### src/rtl/key_scan_module_pkg.sv
// Shared 4x4 key-matrix constants and the priority helper used by the scanner.
// Key index layout is row*COLS + col, which is also the emitted key code.
package key_scan_module_pkg;

    localparam int ROWS   = 4;
    localparam int COLS   = 4;
    localparam int KEYS   = ROWS * COLS;
    localparam int CODE_W = 4;
    localparam int ROW_W  = 2;

    localparam logic [ROWS-1:0] ROW_ONE = 4'b0001;

    typedef logic [KEYS-1:0]   key_map_t;
    typedef logic [CODE_W-1:0] key_code_t;

    // Lowest-index set bit; returns 0 for an empty map.
    function automatic key_code_t lowest_set(input key_map_t map);
        key_code_t idx;
        idx = {CODE_W{1'b0}};
        for (int i = KEYS - 1; i >= 0; i--) begin
            if (map[i]) begin
                idx = key_code_t'(i);
            end
        end
        return idx;
    endfunction

endpackage

### src/rtl/key_scan_module_debounce.sv
// Frame debouncer: requires DEBOUNCE_FRAMES repeats of a frame before it becomes
// the stable map, and reports the lowest newly pressed key of each update.
module key_debounce
    import key_scan_module_pkg::*;
#(
    parameter int DEBOUNCE_FRAMES = 4
) (
    input  logic      clk,
    input  logic      rst,
    input  key_map_t  frame,
    input  logic      frame_done,
    output key_map_t  stable_map,
    output logic      event_valid,
    output key_code_t event_code
);
    localparam int CNT_W = $clog2(DEBOUNCE_FRAMES + 1);
    localparam logic [CNT_W-1:0] CNT_MAX  = CNT_W'(DEBOUNCE_FRAMES);
    localparam logic [CNT_W-1:0] CNT_LOAD = CNT_W'(DEBOUNCE_FRAMES - 1);

    key_map_t         prev_r;
    key_map_t         stable_r;
    logic [CNT_W-1:0] cnt_r;
    logic [CNT_W-1:0] cnt_next_s;
    logic             load_s;
    logic             event_valid_r;
    key_code_t        event_code_r;
    key_map_t         rise_s;

    // Stability counter update; load fires only on the step that reaches saturation.
    always_comb begin
        cnt_next_s = cnt_r;
        load_s     = 1'b0;
        rise_s     = frame & ~stable_r;
        if (frame_done) begin
            if (frame != prev_r) begin
                cnt_next_s = {CNT_W{1'b0}};
            end else if (cnt_r < CNT_MAX) begin
                cnt_next_s = cnt_r + CNT_W'(1);
                load_s     = (cnt_r == CNT_LOAD);
            end else begin
                cnt_next_s = cnt_r;
            end
        end else begin
            cnt_next_s = cnt_r;
        end
    end

    // Frame history, stable map and press-event registers.
    always_ff @(posedge clk) begin
        if (rst) begin
            prev_r        <= {KEYS{1'b0}};
            stable_r      <= {KEYS{1'b0}};
            cnt_r         <= {CNT_W{1'b0}};
            event_valid_r <= 1'b0;
            event_code_r  <= {CODE_W{1'b0}};
        end else begin
            if (frame_done) begin
                prev_r <= frame;
            end
            cnt_r         <= cnt_next_s;
            event_valid_r <= load_s && (|rise_s);
            if (load_s) begin
                stable_r <= frame;
            end
            if (load_s && (|rise_s)) begin
                event_code_r <= lowest_set(rise_s);
            end
        end
    end

    assign stable_map  = stable_r;
    assign event_valid = event_valid_r;
    assign event_code  = event_code_r;

endmodule

### src/rtl/key_scan_module.sv
// 4x4 keypad scanner: row drive, synchronized column sampling into frames,
// debounce via key_debounce, and a one-entry press-event buffer with overflow.
module key_scan_module
    import key_scan_module_pkg::*;
#(
    parameter int SCAN_DIV        = 48000,
    parameter int DEBOUNCE_FRAMES = 4
) (
    input  logic              CLK,
    input  logic              RST,
    output logic [ROWS-1:0]   ROW_OUT,
    input  logic [COLS-1:0]   COL_IN,
    output logic [CODE_W-1:0] key_code,
    output logic              key_valid,
    input  logic              key_ready,
    output logic              key_pressed,
    output logic              overflow
);
    localparam int SLOT_W = (SCAN_DIV > 1) ? $clog2(SCAN_DIV) : 1;
    localparam logic [SLOT_W-1:0] SLOT_LAST = SLOT_W'(SCAN_DIV - 1);
    localparam logic [ROW_W-1:0]  ROW_LAST  = ROW_W'(ROWS - 1);

    logic [COLS-1:0]   col_meta_r;
    logic [COLS-1:0]   col_sync_r;
    logic [SLOT_W-1:0] slot_r;
    logic [ROW_W-1:0]  row_r;
    logic [ROW_W-1:0]  row_next_s;
    logic [ROWS-1:0]   row_out_r;
    logic              slot_last_s;
    key_map_t          frame_r;
    logic              frame_done_r;
    key_map_t          stable_map_s;
    logic              event_valid_s;
    key_code_t         event_code_s;
    logic [CODE_W-1:0] key_code_r;
    logic              key_valid_r;
    logic              key_pressed_r;
    logic              overflow_r;

    assign slot_last_s = (slot_r == SLOT_LAST);
    assign row_next_s  = row_r + ROW_W'(1);

    // Column synchronizer, row/slot scan counters and frame assembly.
    // Sampling on the last slot cycle leaves SCAN_DIV-1 cycles for rows and the synchronizer to settle.
    always_ff @(posedge CLK) begin
        if (RST) begin
            col_meta_r   <= {COLS{1'b0}};
            col_sync_r   <= {COLS{1'b0}};
            slot_r       <= {SLOT_W{1'b0}};
            row_r        <= {ROW_W{1'b0}};
            row_out_r    <= 4'b1110;
            frame_r      <= {KEYS{1'b0}};
            frame_done_r <= 1'b0;
        end else begin
            col_meta_r   <= COL_IN;
            col_sync_r   <= col_meta_r;
            frame_done_r <= slot_last_s && (row_r == ROW_LAST);
            if (slot_last_s) begin
                slot_r    <= {SLOT_W{1'b0}};
                row_r     <= row_next_s;
                row_out_r <= ~(ROW_ONE << row_next_s);
                frame_r[int'(row_r) * COLS +: COLS] <= ~col_sync_r;
            end else begin
                slot_r <= slot_r + SLOT_W'(1);
            end
        end
    end

    key_debounce #(
        .DEBOUNCE_FRAMES (DEBOUNCE_FRAMES)
    ) u_debounce (
        .clk         (CLK),
        .rst         (RST),
        .frame       (frame_r),
        .frame_done  (frame_done_r),
        .stable_map  (stable_map_s),
        .event_valid (event_valid_s),
        .event_code  (event_code_s)
    );

    // One-entry event buffer: a consumed slot may be refilled in the same cycle.
    always_ff @(posedge CLK) begin
        if (RST) begin
            key_code_r    <= {CODE_W{1'b0}};
            key_valid_r   <= 1'b0;
            key_pressed_r <= 1'b0;
            overflow_r    <= 1'b0;
        end else begin
            key_pressed_r <= |stable_map_s;
            if (event_valid_s) begin
                if (!key_valid_r || key_ready) begin
                    key_code_r  <= event_code_s;
                    key_valid_r <= 1'b1;
                end else begin
                    overflow_r <= 1'b1;
                end
            end else if (key_valid_r && key_ready) begin
                key_valid_r <= 1'b0;
            end
        end
    end

    assign ROW_OUT     = row_out_r;
    assign key_code    = key_code_r;
    assign key_valid   = key_valid_r;
    assign key_pressed = key_pressed_r;
    assign overflow    = overflow_r;

endmodule

### config.mk
export PLATFORM = asap7
export DESIGN_NAME = key_scan_module
export DESIGN_NICKNAME = d
export VERILOG_FILES = /design/src/rtl/key_scan_module_pkg.sv /design/src/rtl/key_scan_module_debounce.sv /design/src/rtl/key_scan_module.sv
export SDC_FILE = /design/constraint.sdc
export NUM_CORES = 1
export LEC_CHECK = 0
export ABC_AREA = 1
export CAP_MARGIN = 20
export CORE_MARGIN = 1.2
export CORE_UTILIZATION = 63
export CORNER = TC
export DETAILED_ROUTE_END_ITERATION = 7
export DONT_BUFFER_PORTS = 1
export PLACE_DENSITY = 0.86
export SKIP_CTS_REPAIR_TIMING = 1
export SLEW_MARGIN = 40
export SYNTH_ARGS = -nofsm -noshare
export SYNTH_HDL_FRONTEND = slang
export SYNTH_SLANG_ARGS = --single-unit
### constraint.sdc
# times in ps, capacitances in fF
create_clock -name CLK -period 310 [get_ports CLK]
set_input_delay 31 -clock CLK [delete_from_list [all_inputs] [get_ports CLK]]
set_output_delay 31 -clock CLK [all_outputs]
set_load 1 [all_outputs]
Word level (Yosys, flattened, before mapping)
Index checks and enable logic that the tools add are counted.
{"block": "op_classes", "order_cmp": 1, "muxes": 25, "reduce_logical": 14, "shift": 3, "n_bitwise": 5, "n_eq_ne": 5, "n_addsub": 4}
{"cell": "$mux 4", "count": 16}
{"cell": "$neg 4->33", "count": 1}
{"cell": "$shift 4x33->16 const A", "count": 1}
{"cell": "$shiftx 4x33->16", "count": 1}
{"cell": "$reduce_or 16->1", "count": 2}
{"cell": "$add 16x1->16 const B", "count": 1}
{"cell": "$and 16x16->16", "count": 1}
{"cell": "$bwmux 16", "count": 1}
{"cell": "$eq 16x16->1 const B", "count": 1}
{"cell": "$ne 16x16->1", "count": 1}
{"cell": "$not 16->16", "count": 1}
{"cell": "$not 4->4", "count": 2}
{"cell": "$reduce_and 2->1", "count": 4}
{"cell": "$mux 1", "count": 6}
{"cell": "$mux 3", "count": 2}
{"cell": "$reduce_bool 2->1", "count": 2}
{"cell": "$shl 1x2->4 const A", "count": 1}
{"cell": "$add 3x1->3 const B", "count": 1}
{"cell": "$eq 3x2->1 const B", "count": 1}
{"cell": "$logic_and 1x1->1", "count": 3}
{"cell": "$lt 3x3->1 const B", "count": 1}
{"cell": "$add 2x1->2 const B", "count": 1}
{"cell": "$eq 2x2->1 const B", "count": 1}
{"cell": "$ne 2x2->1 const B", "count": 1}
{"cell": "other kinds (4)", "count": 4}
{"block": "word_totals", "inputBits": 7, "reg_bits": 94, "elab_cells": 73, "output_inout_bits": 11}

Logic depth before layout (Yosys ltp)
Gate-level depths: netlist of the first run.
{"block": "logic_depth", "word_depth": 18, "mapped_depth": 11, "ltp_nobuf": 11}

Hierarchy
A second synthesis of the first run with hierarchy kept.
{"block": "hier_totals", "hier_cells": 548, "area_unflattened_um2": 72.608}
{"module": "key_scan_module", "instances": 1, "cells_per_inst": 281, "area_per_inst_um2": 38.724, "seq_area_each_um2": 15.746}
{"module": "key_debounce", "instances": 1, "cells_per_inst": 267, "area_per_inst_um2": 33.884, "seq_area_each_um2": 11.664}

Worst setup path after synthesis of the first run
No wires, ideal clock.
{"block": "synth_timing", "path_kind": "register to register", "start": "register slot_r[0]", "end": "register frame_r[10]", "synth_period_minus_slack_ps": 296.9, "stages_incl_launch_ff": 11, "t_arrival_ps": 275.4, "slack_ps": 13.1, "n_path_buf": 2, "setup_ps": 21.5, "cell_sequence": "DFFHQNx1 -> NOR2x2 -> NAND2x2 -> OR3x1 -> NOR2x1 -> INVx2 -> OR3x1 -> BUFx6f -> BUFx6f -> OR3x1 -> AOI21x1"}
{"block": "synth_between", "elab_chain_cells": 1}
{"element": "start, declared", "line_no": "key_scan_module.sv:25", "source": "logic [SLOT_W-1:0] slot_r;"}
{"element": "start signal, assigned", "line_no": "key_scan_module.sv:49", "source": "slot_r <= {SLOT_W{1'b0}};"}
{"element": "start signal, assigned", "line_no": "key_scan_module.sv:59", "source": "slot_r <= {SLOT_W{1'b0}};"}
{"element": "start signal, assigned", "line_no": "key_scan_module.sv:64", "source": "slot_r <= slot_r + SLOT_W'(1);"}
{"element": "$eq 16x16->1", "line_no": "key_scan_module.sv:40", "source": "assign slot_last_s = (slot_r == SLOT_LAST);"}
{"element": "end signal, assigned", "line_no": "key_scan_module.sv:52", "source": "frame_r <= {KEYS{1'b0}};"}
{"element": "end signal, assigned by index", "line_no": "key_scan_module.sv:62", "source": "frame_r[int'(row_r) * COLS +: COLS] <= ~col_sync_r;"}
{"element": "end, declared", "line_no": "key_scan_module.sv:30", "source": "key_map_t frame_r;"}
Every way passes these cells.
A chain may end at the register's enable or synchronous reset.

Final worst setup path of the first run
{"block": "layout_timing", "start": "register slot_r[1]", "end": "register frame_r[12]"}
The elaborated chain is that of the path after synthesis.

==> out/qor.txt, run 1 <==
status = finished with violations
violated checks = setup timing
WL M2 = 388 um
final instance area = 70.4 um2
pre-CTS setup slack = -7.29 ps
startpoint types = flip-flop
Gate Count Post-Synth = 502
Fmax = 3180 MHz
critical path, cell by cell = NOR2x2 > NAND2x2 > OR3x1 > NOR2x1 > INVx2 > OR3x2 > BUFx6f > OR3x1 > AOI21x1
drt drc = 0
DIE HEIGHT = 12.5 um
Worst Max-Slew Pin Slew = 189 ps
crit path from = slot_r[1]
area of the mapped netlist = 64.7 um2
top routing layer used = M5
final core utilization = 0.721
final setup margin = -4.94 ps
diodes inserted = 0
Die Area = 157 um2
RSZ-0062 raised after global routing = yes
Final Net Count = 542
maximum buffer depth of the clock tree = 2
DRT iter0 DRCs = 84
worst skew pair latency = 72 ps
first-pass GRT wire length = 1.67 mm
Hold Vio Cnt, Final = 0
CP endpoint kind = flip-flop
clock sinks = 94
Starting Density = 0.663
port bufs = 0
num ports = 18
Worst Hold Class = in2reg
CORE AREA = 97.6 um2
critical path's largest stage delay = 73 ps
P_leak = 71.1 nW
fin crit period = 315 ps
Detail Route M4 WL = 77 um
Yosys cell types = 33
Clock transition at path regs = 47 ps
Hold Startpoint = key_ready
critical path class = reg2reg
H-tree Lvls = 3
fin cells = 612
Finish-stage setup viols = 18
register area share after synthesis = 0.424
multi-input logic area = 32.0 um2
syn_nets = 509
dpl cells = 573
Critical-path top delay cell = DFFHQNx1
Die W = 12.5 um
total power = 0.579 mW
largest net degree at the start of global routing = 48
TritonCTS Buffers = 9
register area = 27.4 um2
worst path arrival time = 367 ps
CTS tree = done
period utilisation layout = 1.02
Routed Antenna Nets = 0
Async SR Flop Fraction = 0
fraction of layout cells with a size suffix above 1 = 0.287
via count = 4106
drt wl/cell = 1.66 um
Layout fillers = 468
launch point of the worst reg-to-reg path = slot_r[1]
flops & latches, synth = 94
root buffer cell = BUFx2
reg2reg setup slack = -5 ps
hold_ws = 4.15 ps
First-pass DRT Iterations = 3
Crit path top cell by count = OR3x1
Data required, critical path = 362 ps
Routed WL = 1.02 mm
pwr dens = 8230 mW/mm2
via density per instance = 6.71
vias in the first global route = 3870
ys flop type = DFFHQNx1
GR Overflow Total = 0
gr usage total = 0.0814
Final Skew = 8.78 ps
Max Cap Viol = 0
area post-placement = 66.8 um2
max-slew violations = 0
Site Rows = 36
Syn-to-layout area delta = 8.74%
Slew headroom = 0.410
DP HPWL = 725 um
Yosys warning count = 1
syn avg cell area = 0.129 um2
Crit Path Max Fanout = 8
DR WL M3 = 532 um
worst vdd ir = 3.01 mV
setup TNS = -39.9 ps
routability congestion estimate = 0.565
[cells by family after synthesis]
family	count (synthesis)	share of synthesized area
DFF	94	0.424
AOI/OAI and AO/OA	120	0.205
xor gates and xnor gates	14	0.0347
and+or+nand+nor	177	0.253
buffers and inverters	97	0.0836
[worst paths after layout]
kind | cells after the start | to
max | 9 | frame_r[12]
min | 4 | overflow
max reg2reg | 9 | frame_r[12]
min reg2reg | 1 | col_sync_r[0]
[critical path: cells and delay by family (launching register included)]
kind            cells  cell delay, ps
flops               1              73
simple gates        6             168
compound gates      1              12
buf+inv             2              40
[cells in the mapped netlist (4+ instances only)]
library cell  instances  area (um2)
INVx1                71        3.11
OR3x2                 4       0.408
NAND2x1              64        5.60
OA211x2              20        2.33
XNOR2x2              13        2.08
OA21x2               25        2.55
AND4x1                4       0.408
DFFHQNx1             94        27.4
AO21x1               22        1.92
BUFx2                16        1.17
AND3x1               13        1.14
AOI211x1              4       0.700
OAI21x1              11        1.28
OR3x1                28        2.45
NOR2x2                4       0.583
AOI21x1              36        4.20
NOR2x1               32        2.80
NAND2x2               4       0.583
AND2x2               12        1.05
BUFx6f                5       0.729
[where the power goes]
part           internal, mW  switching [mW]
clock network        0.0763           0.124
logic               0.00862          0.0122
registers             0.357         0.00146
[registers in the layout (all words and copies together), names as in the netlist, 2 cells and up]
name and cells:
col_meta_r 4, u_debounce.stable_map 16, frame_r 16, col_sync_r 4, slot_r 16, ROW_OUT 4, key_code 4, u_debounce.prev_r 16
u_debounce.event_code 4, row_r 2, u_debounce.cnt_r 3
[cell type report]
cell class,instances,share of cell area
multi-input combinational,311,0.455
sequential,94,0.389
timing repair buffer,44,0.0549
inverter,75,0.0485
tap,72,0.0298
clock buffer,12,0.0182
clock inverter,4,0.00456
[per-layer routing]
layer,up-vias,GRT usage
M1,1702,-
M2,2209,0.175
M3,172,0.173
M4,23,0.0210
M5,0,0.0251
M6,0,0
M7,-,0
[cell usage in the layout, fill, tap and decap left out, drive strengths merged]
cell type   n
AND3       16
AOI211      4
NOR2       36
AND5        2
XNOR2      13
AND2       12
OR3        32
BUF        56
NAND2      68
AOI21      36
AOI22       1
OR4         4
AO221       1
OA21       25
XOR2        1
OAI21      11
NOR3        1
AND4        4
DFFHQN     94
INV        79
AO21       22
OA211      20
OR5         2
Note: power is estimated with default switching activity, not from simulation.
==> inputs of run 2 (changes only) <==
- REMOVE_ABC_BUFFERS: unset -> 1
==> out/qor.txt, run 2 (synthesized netlist as in run 1, its figures left out) <==
P_leak = 77.6 nW (+9.2%)
final setup margin = -3.44 ps (+1.50 ps)
critical path's largest stage delay = 63 ps (-10 ps)
max-slew violations = 0 (unchanged)
via count = 4259 (+3.7%)
critical path, cell by cell = BUFx3 > NOR2x2 > NAND2x2 > OR3x1 > NOR2x1 > INVx2 > OR3x2 > BUFx6f > OR3x2 > NAND2x1 > AOI21x1
fin crit period = 313 ps (-1.50 ps)
H-tree Lvls = 3 (unchanged)
WP buf/inv = 3 (+1)
First-pass DRT Iterations = 4 (+1)
register area = 27.4 um2 (unchanged)
routability congestion estimate = 0.544 (-3.7%)
drt wl/cell = 1.66 um (-0.49%)
maximum buffer depth of the clock tree = 2 (unchanged)
Max Cap Viol = 0 (unchanged)
violated checks = hold timing, setup timing
Routed WL = 1.07 mm (+4.7%)
pwr dens = 8990 mW/mm2 (+9.2%)
top cell family by delay on the critical path = simple AND/OR/NAND/NOR gates
fraction of layout cells with a size suffix above 1 = 0.327 (+0.0399)
Worst Max-Slew Pin Slew = 98.5 ps (-90.4 ps)
startpoint types = flip-flop
Die W = 12.5 um (unchanged)
root buffer cell = BUFx2
CORE AREA = 97.6 um2 (unchanged)
Final Net Count = 574 (+5.9%)
Slew headroom = 0.692 (+0.282)
drt drc = 0 (unchanged)
TritonCTS Buffers = 9 (unchanged)
Crit Path Max Fanout = 5 (-3)
period utilisation layout = 1.01 (-0.00484)
Site Rows = 36 (unchanged)
Most Crowded Layer GR = M2
commonest non-fill, non-tap cell in the layout = DFFHQNx1
worst skew pair latency = 71 ps (about the same)
Die Area = 157 um2 (unchanged)
hold_ws = -52.8 ps (-57.0 ps)
diodes inserted = 0 (unchanged)
Routed Antenna Nets = 0 (unchanged)
Syn-to-layout area delta = 14.3%
via density per instance = 6.61 (-1.4%)
critical path class = reg2reg
final core utilization = 0.758 (+0.0367)
status = finished with violations
Data required, critical path = 381 ps (+19 ps)
DP HPWL = 704 um (-2.8%)
most frequent cells in the layout = 94 x DFFHQNx1, 70 x INVx1, 63 x NAND2x1
worst path arrival time = 384 ps (+17 ps)
DIE HEIGHT = 12.5 um (unchanged)
Hold Vio Cnt, Final = 27 (+27)
Worst Hold Class = in2reg
M3 global-route usage = 0.165 (-0.00853)
CTS tree = done
CP endpoint kind = flip-flop
Critical-path top delay cell = DFFHQNx1
port bufs = 0 (unchanged)
Crit path top cell by count = OR3x2
Starting Density = 0.663 (unchanged)
gr usage total = 0.0804 (-0.000994)
first-pass GRT wire length = 1.63 mm (-1.9%)
total power = 0.665 mW (+15%)
vias in the first global route = 3787 (-2.1%)
RSZ-0062 raised after global routing = yes
worst vdd ir = 4.03 mV (+34%)
largest net degree at the start of global routing = 39 (-19%)
Final Skew = 7.56 ps (-1.22 ps)
Finish-stage setup viols = 2 (-16)
Clock transition at path regs = 48 ps (about the same)
clock sinks = 94 (unchanged)
Fmax = 3190 MHz (+0.48%)
M4 Track Usage GR = 0.0239 (+0.00285)
Layout fillers = 386 (-18%)
DRT iter0 DRCs = 71 (-15%)
GR Overflow Total = 0 (unchanged)
GR M2 Demand/Resource = 0.182 (+0.00697)
pre-CTS setup slack = -6.30 ps (+0.992 ps)
multi-input logic area = 32.0 um2 (unchanged)
num ports = 18 (unchanged)
==> run 2: cell types whose count changed in the layout (fill, tap and decap cells not counted) <==
cell / change
BUFx2: +18
BUFx3: +10
INVx3: -4
BUFx10: +2
BUFx24: +2
BUFx6f: +1
INVx2: +1
INVx4: +1
INVx6: +1
==> run 2: report_power, final <==
| part | total (mW) | switching (mW) | internal (mW) | leakage (nW) |
|---|---|---|---|---|
| combinational | 0.0224 | 0.0110 | 0.0113 | 53.4 |
| sequential | 0.358 | 0.00111 | 0.357 | 20.6 |
| clock | 0.284 | 0.128 | 0.156 | 3.66 |
==> run 2: area by class of cell <==
type	instances	area share
sequential	94	0.371
clock buffer	14	0.0321
timing repair inverter	1	0.000788
multi-input combinational	311	0.432
tap	72	0.0284
clock inverter	2	0.00296
inverter	75	0.0463
timing repair buffer	75	0.0863
==> run 2: through the flow <==
stage          cells  area [um2]  hold slack [ps]  TNS (ps)
2_1_floorplan    480        62.7             25.7     -2143
3_3_place_gp     573        66.8             33.1    -0.824
3_5_place_dp     573        66.8             32.7     -15.7
4_1_cts          589        69.4            -53.5     -70.5
5_1_grt          644        74.0            -58.7      -108
6_report         644        74.0            -52.8     -4.11
==> run 2: path summary, 6_finish.rpt <==
kind,start,end,slack [ps],cells after the start
max,slot_r[1],frame_r[0],-3,11
min,RST,frame_r[6],-53,1
max reg2reg,slot_r[1],frame_r[0],-3,11
min reg2reg,u_debounce.cnt_r[2],u_debounce.cnt_r[2],54,1
==> run 2: metal layers <==
metal,wire [um],vias up
M7,0,-
M6,0,0
M5,17,0
M4,90,13
M3,562,190
M2,396,2290
M1,-,1766
